==> config.mk <==
export PLATFORM = ihp-sg13g2
export DESIGN_NAME = instr_decode_monitor
export DESIGN_NICKNAME = d
export VERILOG_FILES = /design/src/rtl/cpu_pkg.sv /design/src/rtl/dec_fifo2.sv /design/src/rtl/instr_decode_monitor.sv
export SDC_FILE = /design/constraint.sdc
export NUM_CORES = 1
export LEC_CHECK = 0
export CAP_MARGIN = 20
export CORE_MARGIN = 20
export CORE_UTILIZATION = 35
export DETAILED_ROUTE_END_ITERATION = 8
export DONT_BUFFER_PORTS = 1
export PLACE_DENSITY_LB_ADDON = 0.15
export REMOVE_ABC_BUFFERS = 1
export SLEW_MARGIN = 0
export SYNTH_ARGS = -nofsm -noshare
export SYNTH_HDL_FRONTEND = slang
export SYNTH_SLANG_ARGS = --single-unit
==> constraint.sdc <==
create_clock -name clk -period 6.2 [get_ports clk]
set_input_delay 1.24 -clock clk [delete_from_list [all_inputs] [get_ports clk]]
set_output_delay 1.24 -clock clk [all_outputs]
set_load 0.05 [all_outputs]
==> src/rtl/cpu_pkg.sv <==
// Shared CPU instruction-interface types, encodings and the RV32I subset decoder.
package cpu_pkg;

   localparam int unsigned NUM_OPS = 6;

   typedef enum logic [2:0] {
      OP_ADDI = 3'd0,
      OP_ADD  = 3'd1,
      OP_SUB  = 3'd2,
      OP_AND  = 3'd3,
      OP_OR   = 3'd4,
      OP_SLT  = 3'd5
   } op_e;

   localparam logic [6:0] OPC_OP_IMM = 7'b0010011;
   localparam logic [6:0] OPC_OP     = 7'b0110011;
   localparam logic [2:0] F3_ADD_SUB = 3'b000;
   localparam logic [2:0] F3_AND     = 3'b111;
   localparam logic [2:0] F3_OR      = 3'b110;
   localparam logic [2:0] F3_SLT     = 3'b010;
   localparam logic [6:0] F7_BASE    = 7'b0000000;
   localparam logic [6:0] F7_SUB     = 7'b0100000;

   typedef struct packed {
      op_e         op;
      logic [4:0]  rd;
      logic [4:0]  rs1;
      logic [4:0]  rs2;
      logic [11:0] imm;
      logic        illegal;
   } dec_s;

   // Decode one word; unsupported encodings keep rd/rs1 and zero op/rs2/imm.
   function automatic dec_s decode(input logic [31:0] instr);
      dec_s       d;
      logic [6:0] opc;
      logic [2:0] f3;
      logic [6:0] f7;
      opc       = instr[6:0];
      f3        = instr[14:12];
      f7        = instr[31:25];
      d         = '0;
      d.rd      = instr[11:7];
      d.rs1     = instr[19:15];
      d.illegal = 1'b1;
      if (opc == OPC_OP_IMM && f3 == F3_ADD_SUB) begin
         d.op      = OP_ADDI;
         d.imm     = instr[31:20];
         d.illegal = 1'b0;
      end else if (opc == OPC_OP) begin
         d.illegal = 1'b0;
         if (f7 == F7_SUB && f3 == F3_ADD_SUB) begin
            d.op = OP_SUB;
         end else if (f7 == F7_BASE) begin
            case (f3)
               F3_ADD_SUB: d.op = OP_ADD;
               F3_AND:     d.op = OP_AND;
               F3_OR:      d.op = OP_OR;
               F3_SLT:     d.op = OP_SLT;
               default:    d.illegal = 1'b1;
            endcase
         end else begin
            d.illegal = 1'b1;
         end
         if (!d.illegal) d.rs2 = instr[24:20];
         else            d.op  = op_e'(3'd0);
      end
      return d;
   endfunction

endpackage

==> src/rtl/dec_fifo2.sv <==
// Two-entry synchronous FIFO of decoded instructions; head is always on rdata.
module dec_fifo2
   import cpu_pkg::*;
(
   input  logic clk,
   input  logic rst,
   input  logic push,
   input  logic pop,
   input  dec_s wdata,
   output dec_s rdata,
   output logic full,
   output logic empty
);

   logic [1:0] cnt;
   logic       wr_ptr;
   logic       rd_ptr;
   dec_s       mem [2];
   logic       do_push;
   logic       do_pop;

   assign full    = (cnt == 2'd2);
   assign empty   = (cnt == 2'd0);
   assign do_push = push & ~full;
   assign do_pop  = pop & ~empty;
   assign rdata   = mem[rd_ptr];

   // Storage, pointers and occupancy; reset flushes and zeroes the storage.
   always_ff @(posedge clk) begin
      if (rst) begin
         cnt    <= 2'd0;
         wr_ptr <= 1'b0;
         rd_ptr <= 1'b0;
         mem[0] <= '0;
         mem[1] <= '0;
      end else begin
         if (do_push) begin
            mem[wr_ptr] <= wdata;
            wr_ptr      <= ~wr_ptr;
         end
         if (do_pop) rd_ptr <= ~rd_ptr;
         case ({do_push, do_pop})
            2'b10:   cnt <= cnt + 2'd1;
            2'b01:   cnt <= cnt - 2'd1;
            default: cnt <= cnt;
         endcase
      end
   end

endmodule

==> src/rtl/instr_decode_monitor.sv <==
// Receive-side RV32I subset decoder with a 2-entry output buffer and saturating stats.
module instr_decode_monitor
   import cpu_pkg::*;
#(
   parameter int unsigned CNT_W = 16
) (
   input  logic             clk,
   input  logic             rst,
   input  logic             in_valid,
   output logic             in_ready,
   input  logic [31:0]      instr,
   output logic             out_valid,
   input  logic             out_ready,
   output op_e              out_op,
   output logic [4:0]       out_rd,
   output logic [4:0]       out_rs1,
   output logic [4:0]       out_rs2,
   output logic [11:0]      out_imm,
   output logic             out_illegal,
   input  logic [2:0]       cnt_sel,
   output logic [CNT_W-1:0] cnt_val,
   output logic [CNT_W-1:0] illegal_cnt
);

   localparam logic [CNT_W-1:0] CNT_MAX = '1;

   logic             full;
   logic             empty;
   logic             accept;
   logic             pop;
   dec_s             dec_c;
   dec_s             head;
   logic [CNT_W-1:0] op_cnt [NUM_OPS];

   assign in_ready  = ~rst & ~full;
   assign accept    = in_valid & in_ready;
   assign out_valid = ~empty;
   assign pop       = out_valid & out_ready;
   assign dec_c     = decode(instr);

   dec_fifo2 u_fifo (
      .clk   (clk),
      .rst   (rst),
      .push  (accept),
      .pop   (pop),
      .wdata (dec_c),
      .rdata (head),
      .full  (full),
      .empty (empty)
   );

   assign out_op      = head.op;
   assign out_rd      = head.rd;
   assign out_rs1     = head.rs1;
   assign out_rs2     = head.rs2;
   assign out_imm     = head.imm;
   assign out_illegal = head.illegal;

   assign cnt_val = (32'(cnt_sel) < NUM_OPS) ? op_cnt[cnt_sel] : '0;

   // Saturating per-op and illegal counters, bumped on accept.
   always_ff @(posedge clk) begin
      if (rst) begin
         for (int unsigned i = 0; i < NUM_OPS; i++) op_cnt[i] <= '0;
         illegal_cnt <= '0;
      end else if (accept) begin
         if (dec_c.illegal) begin
            if (illegal_cnt != CNT_MAX) illegal_cnt <= illegal_cnt + CNT_W'(1);
         end else if (op_cnt[dec_c.op] != CNT_MAX) begin
            op_cnt[dec_c.op] <= op_cnt[dec_c.op] + CNT_W'(1);
         end
      end
   end

endmodule
# == Word-level counts from Yosys, hierarchy flattened ==
# Memory sizes are Yosys's and may differ from the RTL's. A register that Yosys moved wholly into a read port is not among the register bits.
# Cells that the tools add are included.
# op_classes
n_addsub,4
mul,0
div,0
order_cmp,1
eq_ne,11
shifts,0
n_mux,37
n_bitwise,10
reduce_logical,10
# op_table
operator,count
"16-bit by 1-bit adder with 16-bit output, second input constant",2
16-bit 2-to-1 mux,2
"16-bit != test, second input constant",2
31-bit 2-to-1 mux,1
31-bit OR reduction,1
1-bit 2-to-1 mux,22
3-bit 2-to-1 mux,6
16-bit OR reduction,1
5-bit 2-to-1 mux,3
"7-bit by 6-bit equality test with 1-bit output, second input constant",2
12-bit 2-to-1 mux,1
3-bit one-hot mux with 4 select lines,1
"7-bit by 5-bit equality test with 1-bit output, second input constant",1
7-bit logical NOT,1
"3-bit equality test, second input constant",2
1-bit AND,5
1-bit NOT,5
"2-bit equality test, second input constant",2
2-bit one-hot mux with 2 select lines,1
4-bit OR reduction,1
"3-bit by 2-bit equality test with 1-bit output, second input constant",1
3-bit logical NOT,1
"3-bit < comparator, second input constant",1
3-bit AND reduction,1
6 further kinds,7
# totals
reg_bits,20
latchBits,0
ram_bits,158
mem_bits_ro,0
input_bits,39
output_inout_bits,65
elab_cells,79
mem_count,2
# mem_list
memory,depth,width,rd,rd_ports_with_merged_regs,wr,line_no,rtl
op_cnt,6,16,2,0,6,instr_decode_monitor.sv:33,logic [CNT_W-1:0] op_cnt [NUM_OPS];
u_fifo.mem,2,31,1,1,2,dec_fifo2.sv:18,dec_s mem [2];

# == Logic depth before layout (Yosys ltp) ==
# An unclocked memory read counts as a cell.
# logic_depth
word_depth,19
depth_mapped,17
ltp_nobuf,10

# == By module ==
# From an unflattened synthesis, not the netlist that was laid out.
# hier_totals
cells_unflattened,1154
area_unflattened_um2,19891.1
# by_module_without_submodules
module,n_inst,cells_each,area_each_um2,seq_area_each_um2
instr_decode_monitor,1,854,13473.5,5486.7
dec_fifo2,1,300,6417.5,3282.2

# == Worst setup path after synthesis ==
# OpenSTA, ideal clock, no wires.
# synth_timing
path_kind,input-to-output
start,input port cnt_sel[0]
end,output port cnt_val[14]
arrival_time_ns,2.352
t_required_ns,4.960
setup_slack_ns,2.608
cell_stages,5
path_buffers,3
cell_sequence,buf_1 -> buf_1 -> buf_1 -> a21oi_1 -> o21ai_1
# synth_via
elab_chain_len,2
elab_cells_between_ends,3
cone_classes,1 x order compare; 1 x mux; 1 x memory
# synth_rtl
item,line_no,rtl
"start, declared",instr_decode_monitor.sv:20,"input logic [2:0] cnt_sel,"
memory read 6 x 16 bit or 3-bit < comparator (tied branches),--,
16-bit 2-to-1 mux (*),instr_decode_monitor.sv:59,assign cnt_val = (32'(cnt_sel) < NUM_OPS) ? op_cnt[cnt_sel] : '0;
"end, declared",instr_decode_monitor.sv:21,"output logic [CNT_W-1:0] cnt_val,"
# Every way passes the cells marked *; elsewhere a longest branch is shown, timed or not.

==> results.sh <==
export IMPL_busiest_layer="Metal2"
export IMPL_grt_pass1_wl_microns=64480
export IMPL_io_buffers=0
export IMPL_wl_microns=43970
export IMPL_synthXorXnorAreaFrac=0.01709
export IMPL_clkTransAtPathRegs_ps=30
export IMPL_drv_cap=0
export IMPL_num_fill_cells=3243
export IMPL_ys_ff_latch=179
export IMPL_pwr_density_cell_mw_per_mm2=137.2
export IMPL_synth_simple_gate_area_frac=0.2108
export IMPL_worst_pin_slew_ps=675.0
export IMPL_dieArea_sq_mm=0.07348
export IMPL_worst_path_max_delay_cell="o21ai_1"
export IMPL_postCtsHoldBufs=0
export IMPL_cp_slowest_stage_delay_ps=320
export IMPL_drive_gt1_frac=0.04545
export IMPL_hp_start="u_fifo.mem[1][28]$_SDFFCE_PN0P_"
export IMPL_cts_tree="done"
export IMPL_detail_route_antenna_nets=0
export IMPL_wl_per_cell_microns=33.88
export IMPL_cp_cell_sequence="nor2b_2 -> nand3_1 -> nor3_2 -> buf_1 -> buf_1 -> buf_1 -> a21o_1 -> nand3_1 -> or4_1 -> buf_1 -> o21ai_1 -> buf_1 -> buf_1 -> nand3b_1 -> o21ai_1"
export IMPL_hpwlAfterDp_microns=31490
export IMPL_grt_overflow=0
export IMPL_slew_headroom=0.7308
export IMPL_clock_latency_ps=380
export IMPL_postCtsSetupRepairBufs=0
export IMPL_fin_util=0.3983
export IMPL_grt_usage=0.07764
export IMPL_via_count=8124
export IMPL_violations="fanout limit"
export IMPL_grt_max_degree=136
export IMPL_synthToLayoutAreaGrowth_pct=11.61
export IMPL_synth_comb_area_leader="simple AND/OR/NAND/NOR gates"
export IMPL_cp_data_required_time_ps=6430
export IMPL_row_count=60
export IMPL_antenna_cells=0
export IMPL_coreArea_sq_mm=0.05236
export IMPL_drtPass1Iterations=4
export IMPL_ff2ff_path_depth=13
export IMPL_setup_viol=0
export IMPL_skew_ps=19.90
export IMPL_setup_tns_ps=0
export IMPL_peakVddDrop_v=0.003533
export IMPL_final_nets=1326
export IMPL_ys_seq_area_frac=0.4693
export IMPL_period_needed_ps=4042
export IMPL_r2r_end="op_cnt[4][11]$_SDFFCE_PN0P_"
export IMPL_die_x_microns=271.1
export IMPL_finalHoldViolCount=0
export IMPL_htreeDepth=5
export IMPL_synth_area_leader_cell="dfrbpq_1"
export IMPL_start_kind="input port"
export IMPL_fanout_violations=1
export IMPL_critPathArrivalTime_ps=4270
export IMPL_cts_num_sinks=179
export IMPL_drt_initial_drc_count=356
export IMPL_antenna_found_initial=0
export IMPL_worstHoldEndpoint="u_fifo.mem[1][28]$_SDFFCE_PN0P_"
export IMPL_pin_count=104
export IMPL_power_leakage_uw=2.061
export IMPL_cp_end_kind="flop"
export IMPL_ys_warn_count=3
export IMPL_drc=0
export IMPL_synth_mux_area_frac=0.08603
export IMPL_metal4_usage=0
export IMPL_dp_cells=1236
export IMPL_timing_critical_path_mode_cell="buf_1"
export IMPL_r2r_start="op_cnt[1][2]$_SDFFCE_PN0P_"
export IMPL_synth_area_leaders="dfrbpq_1 (47%), o21ai_1 (8.1%), nand3b_1 (6.0%)"
export IMPL_status="finished with violations"
export IMPL_cts_root_buf="buf_8"
export IMPL_cts_buffers=49
export IMPL_synth_top_area_share=0.4693
export IMPL_syn_area_sq_mm=0.01869
export IMPL_timing_final_max_slew_violations=0
export IMPL_routed_via_density=6.259
export IMPL_routabilityCongestion=0.4896
export IMPL_grt_setup_unrepaired="no"
export IMPL_crit_type="in -> reg"
export IMPL_reg2reg_slack_ps=3620
export IMPL_grt_pass1_vias=8518
export IMPL_cp_max_fo=8
export IMPL_finalCritPeriodShare=0.6520
export IMPL_postSynthAreaPerCell_sq_um=16.84
export IMPL_grt_use_metal3=0.1387
export IMPL_cts_max_path_buffers=3
export IMPL_post_cts_resized=0
export IMPL_dieHeight_microns=271.1
export IMPL_synth_compound_area_frac=0.1412
export IMPL_nWellTaps=0
export IMPL_fmax_mhz=247.4
export IMPL_synthDistinctLibCells=36
export IMPL_start_util=0.3569
export IMPL_syn_inst=1110
export IMPL_metal2_usage=0.1751
export IMPL_final_cell_count_no_fill=1298
export IMPL_hold_path_class="reg -> reg"
export IMPL_min_path_cells=2
[state kept, by name (all words and copies together), names as in the netlist, named ones only]
signal and cells:
op_cnt 96, u_fifo.mem 62, illegal_cnt 16, u_fifo.cnt 2
u_fifo.rd_ptr 1, u_fifo.wr_ptr 1
[layout by cell type (no fill, tap or decap), types with 2 or more instances in the layout]
| cell | synthesis | final |
|---|---|---|
| inv_1 | 57 | 70 |
| nand2_1 | 73 | 73 |
| mux2_1 | 55 | 55 |
| tiehi | 1 | 179 |
| buf_1 | 64 | 55 |
| nor2_1 | 49 | 49 |
| a21oi_1 | 28 | 28 |
| nand4_1 | 10 | 10 |
| and3_1 | 9 | 9 |
| a221oi_1 | 11 | 11 |
| or3_1 | 6 | 6 |
| or2_1 | 8 | 8 |
| buf_16 | 2 | 16 |
| a22oi_1 | 45 | 45 |
| nand3b_1 | 88 | 88 |
| nor3_2 | 6 | 6 |
| xnor2_1 | 9 | 9 |
| dfrbpq_1 | 179 | 179 |
| and4_1 | 4 | 4 |
| nor2b_2 | 2 | 2 |
| and2_1 | 8 | 8 |
| nor3_1 | 24 | 24 |
| a21o_1 | 17 | 17 |
| or4_1 | 2 | 2 |
| nand2b_1 | 56 | 56 |
| mux4_1 | 16 | 16 |
| buf_8 | 9 | 33 |
| nor2b_1 | 27 | 27 |
| xor2_1 | 13 | 13 |
| o21ai_1 | 166 | 166 |
| nor4_1 | 5 | 5 |
| nand3_1 | 27 | 27 |
[synthesized netlist by cell type]
library cell,count
and4_1,4
buf_2,25
dfrbpq_1,179
a22oi_1,45
nand2b_1,56
nor4_1,5
a21o_1,17
nor2_1,49
a21oi_2,1
tiehi,1
xor2_1,13
nor2b_1,27
a221oi_1,11
and2_1,8
buf_4,7
or4_1,2
buf_16,2
or2_1,8
nand4_1,10
nand2_1,73
or3_1,6
o21ai_1,166
nor3_2,6
nor2_2,1
nand3_1,27
mux2_1,55
nand3b_1,88
mux4_1,16
a21oi_1,28
xnor2_1,9
buf_1,64
buf_8,9
nor3_1,24
and3_1,9
nor2b_2,2
inv_1,57
[per-layer routing]
layer	vias to the layer above	share of wire	routed length, microns
Metal1	4210	-	-
Metal2	3819	0.49	21470
Metal3	95	0.49	21610
Metal4	0	0.020	890
Metal5	-	0	0
[stage by stage]
step                      total power (uW)  setup WS (ps)  cell area, sq um  hold WS (ps)
after CTS                             2879           2172             20860         297.9
final                                 2863           2158             20860         294.9
after detailed placement              1709           1806             19280         287.8
after global routing                  2945           1878             20860         310.8
after global placement                1708           1855             19280         282.9
after floorplan                       1688           2023             18880         270.6
[how the worst max path moves through the flow]
| stage | startpoint | to | slack (ps) | cells after the start |
|---|---|---|---|---|
| 2_1_floorplan | instr[12] | op_cnt[1][10]$_SDFFCE_PN0P_ | 2020 | 10 |
| 3_3_place_gp | instr[4] | op_cnt[1][10]$_SDFFCE_PN0P_ | 1850 | 14 |
| 3_5_place_dp | instr[4] | op_cnt[4][11]$_SDFFCE_PN0P_ | 1810 | 15 |
| 4_1_cts | instr[4] | op_cnt[4][11]$_SDFFCE_PN0P_ | 2170 | 15 |
| 5_1_grt | instr[4] | op_cnt[4][11]$_SDFFCE_PN0P_ | 1880 | 15 |
| 6_report | instr[4] | op_cnt[4][11]$_SDFFCE_PN0P_ | 2160 | 15 |
[worst max-delay path: cells and delay by family]
kind,cells,cell delay (ps)
buffers and inverters,6,1330
AOI/OAI and AO/OA,3,570
and+or+nand+nor,6,1120
[where the power goes]
part           internal [uW]  switching, uW  total [uW]
clock                    772            394        1170
sequential              1580           6.08        1580
combinational           50.8           60.4         111
[cell families (layout without fill, tap and decap cells)]
group,count (synthesis),after routing
and+or+nand+nor,405,405
buffers and inverters,164,174
muxes,71,71
AOI/OAI and AO/OA,268,268
other,1,179
DFF,179,179
xor gates and xnor gates,22,22
[cell type report]
class                   instances  area [sq um]  area share
flip-flops and latches        179          8769      0.4204
multi-input cells             766          8506      0.4078
inverters                      57         310.3     0.01487
tie cells                     179          1299     0.06228
repair buffers                 55         399.2     0.01914
clock inverters                13         70.76    0.003392
clock buffers                  49          1504     0.07211
Power figures use the tool's default switching activity.
